===== src/rtl/iic_gain_op_sequencer_if.sv =====
// Fabric op bus between the gain-op sequencer and the IIC fabric op FIFO
// write port. One transfer per cycle where trans_vld && trans_rdy.
`timescale 1ns/1ps

interface iic_gain_op_sequencer_if;
    logic       trans_vld;
    logic       trans_rdy;
    logic [7:0] trans_data;
    logic       trans_start;
    logic       trans_stop;
    logic       trans_rnw;
    logic       trans_lock;

    // Producer side: the sequencer presents ops and watches FIFO space.
    modport master (
        output trans_vld,
        output trans_data,
        output trans_start,
        output trans_stop,
        output trans_rnw,
        output trans_lock,
        input  trans_rdy
    );

    // Consumer side: the op FIFO write port.
    modport slave (
        input  trans_vld,
        input  trans_data,
        input  trans_start,
        input  trans_stop,
        input  trans_rnw,
        input  trans_lock,
        output trans_rdy
    );
endinterface


===== src/rtl/iic_gain_op_sequencer.sv =====
// Turns a register-write request (8-bit register address, 16-bit value)
// into the byte-level IIC op sequence ADDR, REG, [DHI], DLO, holding the
// bus lock until the last byte. One request can wait in a pending slot
// while a transaction is in flight; a newer request replaces it.
`timescale 1ns/1ps

module iic_gain_op_sequencer #(
    parameter logic [6:0] DEV_ADDR       = 7'h20,
    parameter int         NUM_DATA_BYTES = 2
) (
    input  logic                           clk,
    input  logic                           rst,
    input  logic                           cmd_load,
    input  logic [7:0]                     cmd_reg,
    input  logic [15:0]                    cmd_data,
    output logic                           cmd_busy,
    output logic                           cmd_drop,
    iic_gain_op_sequencer_if.master        trans
);

    // Only one- or two-byte register values are meaningful for this device.
    if (!(NUM_DATA_BYTES == 1 || NUM_DATA_BYTES == 2)) begin : g_bad_num_data_bytes
        $error("iic_gain_op_sequencer: NUM_DATA_BYTES must be 1 or 2");
    end

    typedef enum logic [2:0] {
        S_IDLE,
        S_ADDR,
        S_REG,
        S_DHI,
        S_DLO
    } state_e;

    // Sequencer state and request storage.
    state_e      state_q,     state_d;
    logic [7:0]  act_reg_q,   act_reg_d;
    logic [15:0] act_data_q,  act_data_d;
    logic [7:0]  pend_reg_q,  pend_reg_d;
    logic [15:0] pend_data_q, pend_data_d;
    logic        pend_vld_q,  pend_vld_d;

    // Registered outputs, computed from the next state so that no input
    // reaches an output port without passing through a flop.
    logic        vld_q,   vld_d;
    logic [7:0]  data_q,  data_d;
    logic        start_q, start_d;
    logic        stop_q,  stop_d;
    logic        lock_q,  lock_d;
    logic        busy_q,  busy_d;
    logic        drop_q,  drop_d;

    logic        xfer;
    logic        last_xfer;

    // All state and outputs return to idle values on reset; no STOP is sent.
    always_ff @(posedge clk or posedge rst) begin
        // NOTE: flops take non-blocking assignments so every register samples
        // pre-edge values regardless of statement order.
        if (rst) begin
            state_q     <= S_IDLE;
            act_reg_q   <= '0;
            act_data_q  <= '0;
            pend_reg_q  <= '0;
            pend_data_q <= '0;
            pend_vld_q  <= 1'b0;
            vld_q       <= 1'b0;
            data_q      <= '0;
            start_q     <= 1'b0;
            stop_q      <= 1'b0;
            lock_q      <= 1'b0;
            busy_q      <= 1'b0;
            drop_q      <= 1'b0;
        end else begin
            state_q     <= state_d;
            act_reg_q   <= act_reg_d;
            act_data_q  <= act_data_d;
            pend_reg_q  <= pend_reg_d;
            pend_data_q <= pend_data_d;
            pend_vld_q  <= pend_vld_d;
            vld_q       <= vld_d;
            data_q      <= data_d;
            start_q     <= start_d;
            stop_q      <= stop_d;
            lock_q      <= lock_d;
            busy_q      <= busy_d;
            drop_q      <= drop_d;
        end
    end

    // Next state, request bookkeeping and the op fields for the next cycle.
    always_comb begin
        // NOTE: every variable gets a default first so no path leaves it
        // unassigned, which would otherwise infer a latch.
        state_d     = state_q;
        act_reg_d   = act_reg_q;
        act_data_d  = act_data_q;
        pend_reg_d  = pend_reg_q;
        pend_data_d = pend_data_q;
        pend_vld_d  = pend_vld_q;
        drop_d      = 1'b0;

        xfer        = (state_q != S_IDLE) && trans.trans_rdy;
        last_xfer   = (state_q == S_DLO) && trans.trans_rdy;

        if (state_q == S_IDLE) begin
            // Pending slot is always empty here: it is only filled while busy
            // and is consumed by the final transfer.
            if (cmd_load) begin
                act_reg_d  = cmd_reg;
                act_data_d = cmd_data;
                state_d    = S_ADDR;
            end
        end else if (last_xfer) begin
            // Pick the next transaction so it starts with no idle gap. A load
            // arriving now is newer than anything pending, so it wins.
            if (cmd_load) begin
                act_reg_d  = cmd_reg;
                act_data_d = cmd_data;
                drop_d     = pend_vld_q;
                pend_vld_d = 1'b0;
                state_d    = S_ADDR;
            end else if (pend_vld_q) begin
                act_reg_d  = pend_reg_q;
                act_data_d = pend_data_q;
                pend_vld_d = 1'b0;
                state_d    = S_ADDR;
            end else begin
                state_d    = S_IDLE;
            end
        end else begin
            if (xfer) begin
                unique case (state_q)
                    S_ADDR:  state_d = S_REG;
                    S_REG:   state_d = (NUM_DATA_BYTES == 1) ? S_DLO : S_DHI;
                    S_DHI:   state_d = S_DLO;
                    default: state_d = state_q;
                endcase
            end
            // Latest request wins; an overwritten pending request is reported.
            if (cmd_load) begin
                pend_reg_d  = cmd_reg;
                pend_data_d = cmd_data;
                pend_vld_d  = 1'b1;
                drop_d      = pend_vld_q;
            end
        end

        vld_d   = 1'b0;
        data_d  = 8'h00;
        start_d = 1'b0;
        stop_d  = 1'b0;
        lock_d  = 1'b0;
        unique case (state_d)
            S_ADDR: begin
                vld_d   = 1'b1;
                data_d  = {DEV_ADDR, 1'b0};
                start_d = 1'b1;
                lock_d  = 1'b1;
            end
            S_REG: begin
                vld_d   = 1'b1;
                data_d  = act_reg_d;
                lock_d  = 1'b1;
            end
            S_DHI: begin
                vld_d   = 1'b1;
                data_d  = act_data_d[15:8];
                lock_d  = 1'b1;
            end
            S_DLO: begin
                vld_d   = 1'b1;
                data_d  = act_data_d[7:0];
                stop_d  = 1'b1;
            end
            default: begin
                vld_d   = 1'b0;
            end
        endcase

        busy_d = (state_d != S_IDLE) || pend_vld_d;
    end

    // Drive the op bus and status from the output flops.
    assign trans.trans_vld   = vld_q;
    assign trans.trans_data  = data_q;
    assign trans.trans_start = start_q;
    assign trans.trans_stop  = stop_q;
    assign trans.trans_rnw   = 1'b0;
    assign trans.trans_lock  = lock_q;
    assign cmd_busy          = busy_q;
    assign cmd_drop          = drop_q;

endmodule

===== src/flat_wrapper.sv =====
// flat-port wrapper written by rule: the top's interface ports become plain ports
module iic_gain_op_sequencer_flat 
#(
    parameter logic [6:0] DEV_ADDR       = 7'h20,
    parameter int         NUM_DATA_BYTES = 2
)
  (clk, rst, cmd_load, cmd_reg, cmd_data, cmd_busy, cmd_drop, trans_trans_vld, trans_trans_data, trans_trans_start, trans_trans_stop, trans_trans_rnw, trans_trans_lock, trans_trans_rdy);
  iic_gain_op_sequencer_if trans_i ();
  input  logic clk;
  input  logic rst;
  input  logic cmd_load;
  input  logic [7:0] cmd_reg;
  input  logic [15:0] cmd_data;
  output logic cmd_busy;
  output logic cmd_drop;
  output wire logic [$bits(trans_i.trans_vld)-1:0] trans_trans_vld;
  output wire logic [$bits(trans_i.trans_data)-1:0] trans_trans_data;
  output wire logic [$bits(trans_i.trans_start)-1:0] trans_trans_start;
  output wire logic [$bits(trans_i.trans_stop)-1:0] trans_trans_stop;
  output wire logic [$bits(trans_i.trans_rnw)-1:0] trans_trans_rnw;
  output wire logic [$bits(trans_i.trans_lock)-1:0] trans_trans_lock;
  input wire logic [$bits(trans_i.trans_rdy)-1:0] trans_trans_rdy;
  assign trans_trans_vld = trans_i.trans_vld;
  assign trans_trans_data = trans_i.trans_data;
  assign trans_trans_start = trans_i.trans_start;
  assign trans_trans_stop = trans_i.trans_stop;
  assign trans_trans_rnw = trans_i.trans_rnw;
  assign trans_trans_lock = trans_i.trans_lock;
  assign trans_i.trans_rdy = trans_trans_rdy;
  iic_gain_op_sequencer #(.DEV_ADDR(DEV_ADDR), .NUM_DATA_BYTES(NUM_DATA_BYTES)) u_core (.clk(clk), .rst(rst), .cmd_load(cmd_load), .cmd_reg(cmd_reg), .cmd_data(cmd_data), .cmd_busy(cmd_busy), .cmd_drop(cmd_drop), .trans(trans_i));
endmodule

===== config.mk =====
export PLATFORM = asap7
export DESIGN_NAME = iic_gain_op_sequencer_flat
export DESIGN_NICKNAME = d
export VERILOG_FILES = /design/src/rtl/iic_gain_op_sequencer_if.sv /design/src/rtl/iic_gain_op_sequencer.sv /design/src/flat_wrapper.sv
export SDC_FILE = /design/constraint.sdc
export NUM_CORES = 1
export LEC_CHECK = 0
export ABC_AREA = 0
export BUFFER_PORTS_ARGS = -buffer_cell BUFx2_ASAP7_75t_R
export CAP_MARGIN = 40
export CORE_MARGIN = 0.75
export CORE_UTILIZATION = 53
export CORNER = TC
export DETAILED_ROUTE_END_ITERATION = 16
export PLACE_DENSITY = 0.78
export SYNTH_ARGS = -nofsm -noshare
export SYNTH_HDL_FRONTEND = slang
export SYNTH_SLANG_ARGS = --single-unit

===== constraint.sdc =====
# times in ps, capacitances in fF
create_clock -name clk -period 293 [get_ports clk]
set_input_delay 29.3 -clock clk [delete_from_list [all_inputs] [get_ports clk]]
set_output_delay 29.3 -clock clk [all_outputs]
set_load 1 [all_outputs]

===== asap7_excerpts/config.mk =====
# Some lines of asap7/config.mk
# The design's config.mk overrides what is set with ?=.
export DONT_USE_CELLS          = *x1p*_ASAP7* *xp*_ASAP7*
export DONT_USE_CELLS          += SDF* ICG*
export IO_PLACER_H             ?= M4
export IO_PLACER_V             ?= M5
export PLACE_DENSITY ?= 0.60
export MIN_ROUTING_LAYER       ?= M2
export MIN_CLK_ROUTING_LAYER   ?= M4
export MAX_ROUTING_LAYER       ?= M7

===== asap7_excerpts/tech.lef =====
# Some lines of asap7/lef/asap7_tech_1x_201209.lef
LAYER M2
  TYPE ROUTING ;
  DIRECTION HORIZONTAL ;
  WIDTH 0.018 ;
  PITCH 0.045 0.036 ;
END M2
LAYER M3
  TYPE ROUTING ;
  DIRECTION VERTICAL ;
  PITCH 0.036 ;
  WIDTH 0.018 ;
END M3
LAYER M4
  TYPE ROUTING ;
  DIRECTION HORIZONTAL ;
  PITCH 0.048 ;
  WIDTH 0.024 ;
END M4
LAYER M5
  TYPE ROUTING ;
  DIRECTION VERTICAL ;
  PITCH 0.048 ;
  WIDTH 0.024 ;
END M5
LAYER M6
  TYPE ROUTING ;
  DIRECTION HORIZONTAL ;
  PITCH 0.064 ;
  WIDTH 0.032 ;
END M6
LAYER M7
  TYPE ROUTING ;
  DIRECTION VERTICAL ;
  PITCH 0.064 ;
  WIDTH 0.032 ;
  TYPE ROUTING ;
  DIRECTION VERTICAL ;
END M7
# Some lines of asap7/lef/asap7sc7p5t_28_R_1x_220121a.lef
SITE asap7sc7p5t
  CLASS CORE ;
  SIZE 0.054 BY 0.270 ;
END asap7sc7p5t

===== asap7_excerpts/setRC.tcl =====
# Some lines of asap7/setRC.tcl
# kohm/um and fF/um, for estimates until the routed wires are extracted.
set_layer_rc -layer M2 -resistance 4.62311E-02 -capacitance 1.84542E-01
set_layer_rc -layer M3 -resistance 3.63251E-02 -capacitance 1.53955E-01
set_layer_rc -layer M4 -resistance 2.03083E-02 -capacitance 1.89434E-01
set_layer_rc -layer M5 -resistance 1.93005E-02 -capacitance 1.71593E-01
set_layer_rc -layer M6 -resistance 1.18619E-02 -capacitance 1.76146E-01
set_layer_rc -layer M7 -resistance 1.25311E-02 -capacitance 1.47030E-01
set_wire_rc -signal -resistance 3.23151E-02 -capacitance 1.73323E-01
set_wire_rc -clock -resistance 5.13971E-02 -capacitance 1.44549E-01

===== asap7_excerpts/cells.lib =====
/* An excerpt, not the whole library; the values are those that the flow read. Cells: for some kinds
   of gate, the type with the most total area after synthesis of the first run. It also covers part
   of the worst setup path after synthesis of the first run. Some of that path's arcs have their
   delay table, with only the index points near the path's slews and loads. Of an arc's conditions,
   only those that set its delay on the path are kept. Units and nominal conditions, the same in
   each file, are given once. Other cells, attributes and tables are omitted. */
/* asap7/lib/NLDM/asap7sc7p5t_AO_RVT_TT_nldm_211120.lib.gz */
library (asap7sc7p5t_AO_RVT_TT_nldm_211120) {
  delay_model : table_lookup;
  capacitive_load_unit (1,ff);
  leakage_power_unit : "1pW";
  time_unit : "1ps";
  voltage_unit : "1V";
  input_threshold_pct_fall : 50;
  input_threshold_pct_rise : 50;
  nom_temperature : 25;
  nom_voltage : 0.7;
  output_threshold_pct_fall : 50;
  output_threshold_pct_rise : 50;
  slew_lower_threshold_pct_fall : 10;
  slew_lower_threshold_pct_rise : 10;
  slew_upper_threshold_pct_fall : 90;
  slew_upper_threshold_pct_rise : 90;
  operating_conditions (PVT_0P7V_25C) {
    process : 1;
    temperature : 25;
    voltage : 0.7;
  }
  lu_table_template (delay_template_7x7_x1) {
    variable_1 : input_net_transition;
    variable_2 : total_output_net_capacitance;
  }
  cell (AO222x2_ASAP7_75t_R) {
    area : 0.17496;
    leakage_power () {
      value : 205.099;
    }
    pin (Y) {
      direction : output;
      function : "(A1 * A2) + (B1 * B2) + (C1 * C2)";
      timing () {
        related_pin : "A2";
        timing_sense : positive_unate;
        timing_type : combinational;
        when : "(A1 * B1 * !B2 * C1 * !C2)";
        cell_fall (delay_template_7x7_x1) {
          index_1 ("10, 20, 40");
          index_2 ("1.44, 2.88, 5.76");
          values ( \
            "44.8763, 49.3274, 56.2701", \
            "47.1198, 51.5539, 58.5441", \
            "51.2084, 55.6502, 62.6166" \
          );
        }
      }
      timing () {
        related_pin : "B2";
        timing_sense : positive_unate;
        timing_type : combinational;
        when : "(A1 * !A2 * B1 * C1 * !C2)";
        cell_fall (delay_template_7x7_x1) {
          index_1 ("5, 10, 20");
          index_2 ("1.44, 2.88");
          values ( \
            "42.2949, 46.7368", \
            "43.6506, 48.0945", \
            "46.171, 50.6048" \
          );
        }
      }
    }
    pin (A1) {
      direction : input;
      capacitance : 0.547959;
    }
    pin (A2) {
      direction : input;
      capacitance : 0.514666;
    }
    pin (B1) {
      direction : input;
      capacitance : 0.544398;
    }
    pin (B2) {
      direction : input;
      capacitance : 0.499046;
    }
    pin (C1) {
      direction : input;
      capacitance : 0.589144;
    }
    pin (C2) {
      direction : input;
      capacitance : 0.545787;
    }
  }
}
/* asap7/lib/NLDM/asap7sc7p5t_INVBUF_RVT_TT_nldm_220122.lib.gz */
library (asap7sc7p5t_INVBUF_RVT_TT_nldm_211120) {
  lu_table_template (delay_template_7x7_x1) {
    variable_1 : input_net_transition;
    variable_2 : total_output_net_capacitance;
  }
  cell (BUFx6f_ASAP7_75t_R) {
    area : 0.1458;
    pin (Y) {
      direction : output;
      function : "A";
      timing () {
        related_pin : "A";
        timing_sense : positive_unate;
        timing_type : combinational;
        cell_rise (delay_template_7x7_x1) {
          index_1 ("5, 10, 20, 40");
          index_2 ("5.76, 11.52");
          values ( \
            "17.1104, 21.3629", \
            "18.8364, 23.095", \
            "22.1322, 26.3731", \
            "27.1907, 31.4782" \
          );
        }
        cell_fall (delay_template_7x7_x1) {
          index_1 ("40, 80");
          index_2 ("2.88, 5.76, 11.52");
          values ( \
            "27.2737, 29.6023, 33.501", \
            "35.5785, 38.1133, 42.1747" \
          );
        }
      }
    }
    pin (A) {
      direction : input;
      capacitance : 1.20287;
    }
  }
  cell (INVx1_ASAP7_75t_R) {
    area : 0.04374;
    leakage_power () {
      value : 51.1588;
    }
    pin (Y) {
      direction : output;
      function : "!A";
      timing () {
        related_pin : "A";
        timing_sense : negative_unate;
        timing_type : combinational;
        cell_rise (delay_template_7x7_x1) {
          index_1 ("40, 80, 160");
          index_2 ("0.72, 1.44");
          values ( \
            "15.6899, 20.6986", \
            "21.0838, 28.1233", \
            "28.5652, 38.3047" \
          );
        }
      }
    }
    pin (A) {
      direction : input;
      capacitance : 0.619928;
    }
  }
}
/* asap7/lib/NLDM/asap7sc7p5t_OA_RVT_TT_nldm_211120.lib.gz */
library (asap7sc7p5t_OA_RVT_TT_nldm_211120) {
  lu_table_template (delay_template_7x7_x1) {
    variable_1 : input_net_transition;
    variable_2 : total_output_net_capacitance;
  }
  cell (OA211x2_ASAP7_75t_R) {
    area : 0.11664;
    pin (Y) {
      direction : output;
      function : "(A1 * B * C) + (A2 * B * C)";
      timing () {
        related_pin : "A1";
        timing_sense : positive_unate;
        timing_type : combinational;
        cell_rise (delay_template_7x7_x1) {
          index_1 ("10, 20");
          index_2 ("1.44, 2.88, 5.76");
          values ( \
            "27.4444, 31.5952, 38.5085", \
            "30.5091, 34.6449, 41.5378" \
          );
        }
      }
    }
    pin (A1) {
      direction : input;
      capacitance : 0.488092;
    }
    pin (A2) {
      direction : input;
      capacitance : 0.516908;
    }
    pin (B) {
      direction : input;
      capacitance : 0.393812;
    }
    pin (C) {
      direction : input;
      capacitance : 0.404454;
    }
  }
}
/* asap7/lib/NLDM/asap7sc7p5t_SEQ_RVT_TT_nldm_220123.lib */
library (asap7sc7p5t_SEQ_RVT_TT_nldm_220123) {
  lu_table_template (delay_template_7x7) {
    variable_1 : input_net_transition;
    variable_2 : total_output_net_capacitance;
  }
  cell (DFFASRHQNx1_ASAP7_75t_R) {
    area : 0.37908;
    leakage_power () {
      value : 288.555;
    }
    pin (QN) {
      direction : output;
      function : "IQN";
      timing () {
        related_pin : "CLK";
        timing_sense : non_unate;
        timing_type : rising_edge;
        cell_fall (delay_template_7x7) {
          index_1 ("5, 10, 20");
          index_2 ("1.44, 2.88, 5.76, 11.52");
          values ( \
            "58.133, 67.2161, 80.6453, 102.26", \
            "59.8579, 68.9454, 82.3745, 103.994", \
            "63.2169, 72.3062, 85.7377, 107.359" \
          );
        }
      }
    }
    pin (CLK) {
      direction : input;
      capacitance : 0.462899;
    }
    pin (D) {
      direction : input;
      capacitance : 0.561679;
    }
    pin (RESETN) {
      direction : input;
      capacitance : 0.73979;
    }
    pin (SETN) {
      direction : input;
      capacitance : 1.07945;
    }
    ff (IQN,IQNN) {
      clear : "!SETN";
      clocked_on : "CLK";
      next_state : "!D";
      preset : "!RESETN";
    }
  }
}

## The excerpt's cells in the synthesized netlist of the first run

Instances and area:

| cell | number | total area (um^2) |
|---|---|---|
| DFFASRHQNx1 | 66 | 25.019 |
| AO222x2 | 23 | 4.024 |
| INVx1 | 65 | 2.843 |
| BUFx6f | 5 | 0.729 |
| OA211x2 | 4 | 0.467 |
| types not in the excerpt (26) | 139 | 13.909 |
| total | 302 | 46.991 |

## Worst setup path after synthesis of the first run, arc by arc

OpenSTA, ideal clock, no wires.

- Path kind: reg-to-reg
- Launch clock arrival: 0.0 ps

Arc by arc:

| cell | arc | edge in and out | input slew (ps) | load (fF) | cell delay (ps) | arrival at the output (ps) |
|---|---|---|---|---|---|---|
| DFFASRHQNx1 | CLK -> QN | rise -> fall | 0.0 | 3.68 | 69.2 | 69.2 |
| INVx1 | A -> Y | fall -> rise | 43.3 | 0.89 | 17.3 | 86.6 |
| OA211x2 | A1 -> Y | rise -> rise | 19.5 | 1.20 | 29.7 | 116.2 |
| BUFx6f | A -> Y | rise -> rise | 13.4 | 8.32 | 21.8 | 138.1 |
| AOI22x1 | A2 -> Y | rise -> fall | 16.5 | 4.81 | 23.7 | 161.8 |
| BUFx6f | A -> Y | fall -> fall | 41.8 | 5.54 | 29.8 | 191.6 |
| AO222x2 | A2 -> Y | fall -> fall | 12.2 | 1.06 | 44.2 | 235.8 |
| AO222x2 | B2 -> Y | fall -> fall | 14.4 | 0.56 | 42.0 | 277.8 |

- Data arrival time: 277.8 ps
- Required time: 284.5 ps
- Slack: 6.7 ps

==> summary.md, run 1 <==
| Metric | Value |
|---|---|
| Synth Area per Inst | `0.1556 sq um` |
| Sw Ratio | `31.87%` |
| Vias in the first global route | `3275` |
| R2R cell count | `7` |
| CP Capture Type | `flip-flop` |
| Clk slew on worst S/H paths | `36 ps` |
| Final Setup Violations | `0` |
| Row count | `34` |
| Status | `finished, final reports clean` |
| CP Class | `flip-flop to flip-flop` |
| WL final | `between 900 and 1000 um` |
| DR DRC count | `0` |
| Hold path depth | `3` |
| Share of layout cells above drive strength 1 | `between 40 and 50%` |
| Max-cap violations | `0` |
| Critical path peak fanout | `7` |
| RD Place Congestion | `around 0.57` |
| Dominant cells by area after synthesis | `DFFASRHQNx1 (53%), AO222x2 (8.6%), INVx1 (6.1%), OA21x2 (5.9%), AO21x1 (4.7%)` |
| Sequential share of power | `around half` |
| Grt total ovfl | `0` |
| DR pass1 iterations | `4` |
| Setup_tns | `0 ps` |
| Final ANT Viol Nets | `0` |
| Clock sink count | `66` |
| Die span in x | `10.92 um` |
| Yosys cell types | `31` |
| Leak | `45.77 nW` |
| Die height | `10.92 um` |
| Detailed placer's ending HPWL | `667.6 um` |
| Top_reg_cell synth | `DFFASRHQNx1` |
| Final hold vios | `0` |
| Max H-tree Level | `3` |
| Compound-Gate Fraction of Synth Area | `between 20% and 30%` |
| DIE AREA | `119.2 sq um` |
| Core area | `between 80 and 90 sq um` |
| Worst-Skew Late Latency | `64 ps` |
| Startpoint Class | `flip-flop` |
| Area delta synth->final | `27.40%` |
| Antenna diodes | `0` |
| Slew Limit Headroom | `73.41%` |
| CTS max path bufs | `2` |
| Largest net degree at the start of global routing | `32` |
| Post-synthesis adder-cell area fraction | `0%` |
| Ports | `43` |
| Synth Cell Area | `46.99 sq um` |
| HP Class | `input port to flip-flop` |
| Count leader, synth | `DFFASRHQNx1` |
| TritonCTS buffer count | `9` |
| Wire per inst | `1.797 um` |
| Initial Utilization | `54.48%` |
| Critical Path AT | `346 ps` |
| Int Pwr | `0.0002801 W` |
| CTS tree | `done` |
| Psw | `about 0.00013 W` |
| Sequential fraction of the synthesis area | `53.24%` |
| Main combinational cell family by area after synthesis | `compound AO/OA/AOI/OAI gates` |
| Top cells by count, synth | `DFFASRHQNx1 (66), INVx1 (65), OA21x2 (27), AO21x1 (25), AO222x2 (23)` |
| Total global-route track usage | `10.07%` |
| Nets | `497` |
| Synth top area share | `53.24%` |
| Initial drt markers | `137` |
| Post-synthesis simple-gate area fraction | `9.122%` |
| Tmin final | `slightly below 300 ps` |
| Warnings, synthesis | `1` |
| I/O Buffers | `41` |
| # fillers | `between 400 and 500` |
| Slack of the critical path | `3.820 ps` |
| Logic pwr share | `between 10 and 15%` |
| Req. time, crit path | `349 ps` |
| Fmax | `3.458 GHz` |
| Worst slew pin tran | `about 85 ps` |
| Final Slew Violations | `0` |
| CTS root buf | `BUFx2` |
| Proportion of power drawn by the clock network | `36.4%` |
| R2R Setup Slk | `around 3.8 ps` |
| Post-synth ARST share | `100.0%` |
| Synth area leader | `DFFASRHQNx1` |
| Worst slack at placement | `4.994 ps` |
| Peak supply drop | `between 2 and 2.5 mV` |
| Total number of vias | `around 3.6k` |
| Avg Vias per Cell | `6.603` |
| Final Cycle Share | `a little over nine tenths` |
| RSZ-0062 raised after global routing | `no` |
| First-pass GRT wire length | `1557 um` |
| Xor and xnor fraction of the mapped netlist area | `less than 1%` |
| Layout Skew | `6.512 ps` |
| Flops & latches, synth | `66` |
| PwrDens | `6868 nW/um^2` |
| Post-synthesis cell count | `around 300` |
routing by layer:
layer | track usage (%) | vias up | wire length [um]
M7 | 0 | - | 0
M6 | 0 | 0 | 0
M5 | 3.064 | 0 | 21
M4 | 2.242 | 33 | 100
M3 | 21.11 | 265 | 512
M2 | 22.73 | 1959 | 337
M1 | - | 1315 | -
placed cells by master (no fill, tap or decap), types with 3 or more instances in the layout:
cell type and count:
AND2x2 5, AND4x1 3, AO21x1 25, AO222x2 23
AO32x1 8, AOI211x1 8, BUFx2 102, BUFx3 17
BUFx6f 4, DFFASRHQNx1 66, INVx1 63, NAND2x1 12
NOR2x1 9, OA211x2 4, OA21x2 27, OR3x1 4
OR3x2 4, TIEHIx1 66
worst paths after layout:
kind	from	endpoint
max	u_core.state_q[0]	u_core.trans.trans_data[2]
min	cmd_reg[7]	u_core.act_reg_q[7]
max reg2reg	u_core.state_q[0]	u_core.trans.trans_data[2]
min reg2reg	u_core.pend_data_q[2]	u_core.act_data_q[2]
max in group asynchronous	rst	u_core.act_reg_q[6]
min in group asynchronous	rst	u_core.pend_reg_q[4]
what timing repair did:
action / in CTS / in global routing
hold buffers: 35 / 15
cloned: 0 / 1
endpoints found under the setup margin: 4 / 8
hold endpoints to repair: 56 / 15
setup buffers: 1 / 1
resized for setup: 1 / 3
pin swaps: 0 / 2
critical path, stage by stage (launching register included):
cell and delay (ps):
DFFASRHQNx1 74, BUFx3 30, INVx1 14, AND4x1 30, OR2x2 27, INVx2 12, OA211x2 48, AO222x2 46
metrics by stage:
stage	instances	cell area (sq um)	total power [W]	hold slack, ps	utilization, %
finish	541	59.87	0.0004112	5.012	69.41
floorplan	367	49.83	0.0002443	39.97	-
global route	541	59.87	0.0004255	0.09470	69.41
detailed placement	473	54.66	0.0002559	51.07	63.37
CTS	524	58.57	0.0004079	0.2302	67.90
global placement	473	54.66	0.0002550	51.05	63.37
sequential cells by signal, summed over array words and instances, names as in the netlist:
signal                    count
u_core.act_reg_q              8
u_core.trans.trans_stop       1
u_core.pend_data_q           16
u_core.cmd_busy               1
u_core.cmd_drop               1
u_core.trans.trans_lock       1
u_core.trans.trans_start      1
u_core.pend_reg_q             8
u_core.pend_vld_q             1
u_core.state_q                3
u_core.trans.trans_vld        1
u_core.trans.trans_data       8
u_core.act_data_q            16
power by group through the flow:
stage               Combinational [W]  Sequential [W]  Clock, W
floorplan                   0.0000362        0.000208         0
global placement            0.0000469        0.000208         0
detailed placement          0.0000476        0.000208         0
CTS                         0.0000555        0.000202  0.000151
global route                0.0000635        0.000202  0.000160
finish                      0.0000598        0.000202  0.000150
kinds of logic (layout without fill, tap and decap cells):
logic type / Yosys count / after routing
xor+xnor: 1 / 1
simple gates: 46 / 46
other cells: 2 / 67
compound gates: 100 / 100
buf+inv: 87 / 193
flops: 66 / 66
area by class of cell:
type	count	area, sq um	area share (%)
multi-input cells	147	17.03	28.45
repair buffers	113	8.777	14.66
flip-flops and latches	66	25.02	41.79
inverters	65	2.872	4.798
clock inverters	4	0.3208	0.5358
clock buffers	11	0.9331	1.559
tie cells	67	2.931	4.895
well taps	68	1.983	3.312
No activity file was read; power rests on OpenSTA's default activity.
==> run 2, diff against run 1 <==
CORE_UTILIZATION = 58   (was 53)
PLACE_DENSITY = 0.81   (was 0.78)
clock period = 330 ps   (was 293 ps; I/O delays follow)
==> summary.md, run 2 (synthesis results as in run 1) <==
| Metric | Value |
|---|---|
| Status | `finished, final reports clean` |
| PwrDens | `6391 nW/um^2 (-7.0%)` |
| DIE AREA | `110.3 sq um (-7.5%)` |
| Die span in x | `10.50 um (-3.8%)` |
| Worst-Skew Late Latency | `65 ps (about the same)` |
| CTS tree | `done` |
| DRT M2 WL | `316 um (-6.2%)` |
| Avg Vias per Cell | `6.590 (-0.19%)` |
| Fmax | `3.211 GHz (-7.1%)` |
| Area delta synth->final | `25.10%` |
| Setup_tns | `0 ps (unchanged)` |
| HP Class | `input port to flip-flop` |
| RR Startpoint | `u_core.state_q[2]` |
| Worst slew pin tran | `131.2 ps (+46.10 ps)` |
| Antenna diodes | `0 (unchanged)` |
| Max H-tree Level | `3 (unchanged)` |
| Total number of vias | `3473 (-2.8%)` |
| CP Capture Type | `flip-flop` |
| Critical Path Max Stage Delay | `60 ps (-14 ps)` |
| WL final | `913 um (-6.1%)` |
| Most common cell after layout, fill and taps aside | `BUFx2` |
| Largest net degree at the start of global routing | `39 (+22%)` |
| R2R cell count | `8 (+1)` |
| Critical path startpoint | `u_core.state_q[2]` |
| Max-cap violations | `0 (unchanged)` |
| Crit path cell chain | `BUFx3, BUFx3, NAND2x1, OA21x2, OR2x2, INVx1, AND4x1, AO222x2` |
| Most frequent cells in the layout | `BUFx2 (96), DFFASRHQNx1 (66), TIEHIx1 (66)` |
| Row count | `33 (-2.9%)` |
| Leak | `43.65 nW (-4.6%)` |
| Vias in the first global route | `3008 (-8.2%)` |
| Nets | `484 (-2.6%)` |
| Initial drt markers | `117 (-15%)` |
| M4 WL post-DR | `107 um (+7.0%)` |
| Initial Utilization | `58.84% (+4.4 points)` |
| Top Registers | `u_core.act_data_q: 16 flops, u_core.pend_data_q: 16 flops` |
| DR DRC count | `0 (unchanged)` |
| Final ANT Viol Nets | `0 (unchanged)` |
| Setup crit end | `u_core.trans.trans_data[4]` |
| Most used cell, CP | `BUFx3` |
| Final hold vios | `0 (unchanged)` |
| Final Slew Violations | `0 (unchanged)` |
| R2r endpoint | `u_core.trans.trans_data[4]` |
| Critical path peak fanout | `8 (+1)` |
| R2R Setup Slk | `19 ps (+15 ps)` |
| Clk slew on worst S/H paths | `35 ps (about the same)` |
| Grt total ovfl | `0 (unchanged)` |
| Req. time, crit path | `376 ps (+26 ps)` |
| I/O Buffers | `41 (unchanged)` |
| Final Cycle Share | `94.36% (-4.3 points)` |
| Crit-path slowest cell | `DFFASRHQNx1` |
| Worst slack at placement | `11.88 ps (+6.888 ps)` |
| Startpoint Class | `flip-flop` |
| Slew Limit Headroom | `59.00% (-14 points)` |
| Peak supply drop | `2.224 mV (-9.4%)` |
| Total global-route track usage | `10.21% (+0.15 points)` |
| Critical Path AT | `357 ps (+12 ps)` |
| CP Class | `flip-flop to flip-flop` |
| Slack of the critical path | `18.61 ps (+14.79 ps)` |
| CTS root buf | `BUFx2` |
| Clock sink count | `66 (unchanged)` |
| CTS max path bufs | `2 (unchanged)` |
| RSZ-0062 raised after global routing | `no` |
| TritonCTS buffer count | `9 (unchanged)` |
| WL M3 | `465 um (-9.2%)` |
| Detailed placer's ending HPWL | `616.4 um (-7.7%)` |
| Tmin final | `311.4 ps (+22.21 ps)` |
| First-pass GRT wire length | `1426 um (-8.4%)` |
| Layout Skew | `6.925 ps (+0.4132 ps)` |
| Die height | `10.50 um (-3.8%)` |
| Core area | `79.87 sq um (-7.4%)` |
| RD Place Congestion | `0.5722 (+0.40%)` |
| Wire per inst | `1.732 um (-3.6%)` |
| Final Setup Violations | `0 (unchanged)` |
| DR pass1 iterations | `4 (unchanged)` |
| Ports | `43 (unchanged)` |
| Share of layout cells above drive strength 1 | `40.13% (-2.2 points)` |
==> run 2: cell types whose count changed in the layout (fill, tap and decap cells not counted), moves of 2 or more <==
cell	change
BUFx2	-6
BUFx3	-6
BUFx6f	-2
BUFx8	+2
==> run 2: area by class of cell <==
cell class                      instances  area (sq um)
Sequential cell                        66         25.02
Clock buffer                           11         1.006
Timing Repair Buffer                  100         7.596
Tie cell                               67         2.931
Fill cell                             374         21.08
Tap cell                               66         1.925
Clock inverter                          5        0.4520
Multi-Input combinational cell        147         17.00
Inverter                               65         2.858
==> run 2: through the flow <==
stage          power (W)  cell area (sq um)  hold WS, ps  util (%)  cells
2_1_floorplan  0.0002169              49.83        43.67         -    367
3_3_place_gp   0.0002262              53.70        61.54     67.23    462
3_5_place_dp   0.0002265              53.70        61.62     67.23    462
4_1_cts        0.0003719              57.05     0.004462     71.43    504
5_1_grt        0.0003876              58.79       0.3551     73.60    527
6_report       0.0003757              58.79        5.818     73.60    527
==> run 2: power by group <==
part / internal (W) / switching (W) / leakage, nW
clock network: 0.0000552 / 0.0000902 / 1.63
registers: 0.000175 / 0.00000364 / 11.2
logic: 0.0000243 / 0.0000272 / 30.8
==> run 2: worst min path at each step <==
stage	start	end	cells after the start
6_report	cmd_reg[2]	u_core.pend_reg_q[2]	3
5_1_grt	cmd_data[12]	u_core.pend_data_q[12]	3
4_1_cts	cmd_data[8]	u_core.pend_data_q[8]	3
3_5_place_dp	cmd_reg[4]	u_core.pend_reg_q[4]	2
3_3_place_gp	cmd_reg[4]	u_core.pend_reg_q[4]	2
2_1_floorplan	cmd_data[0]	u_core.pend_data_q[0]	1
==> run 2: per-layer routing <==
metal | up-vias | track usage (%) | share of wire, %
M1 | 1290 | - | -
M2 | 1908 | 24.64 | 35
M3 | 239 | 19.68 | 51
M4 | 36 | 2.352 | 12
M5 | 0 | 3.753 | 2.5
M6 | 0 | 0 | 0
M7 | - | 0 | 0
==> run 2: critical path, delay by kind of cell (launching register included) <==
kind	cells	cell delay, ps
AND/OR/NAND/NOR	3	97
AO/OA/AOI/OAI	2	67
buffers and inverters	3	66
flip-flops	1	60
==> run 2: what timing repair did <==
item,in CTS,in global routing
gates resized for setup,0,1
setup endpoints to repair,0,8
hold buffers,26,20
hold endpoints to repair,67,20
setup buffers,0,3
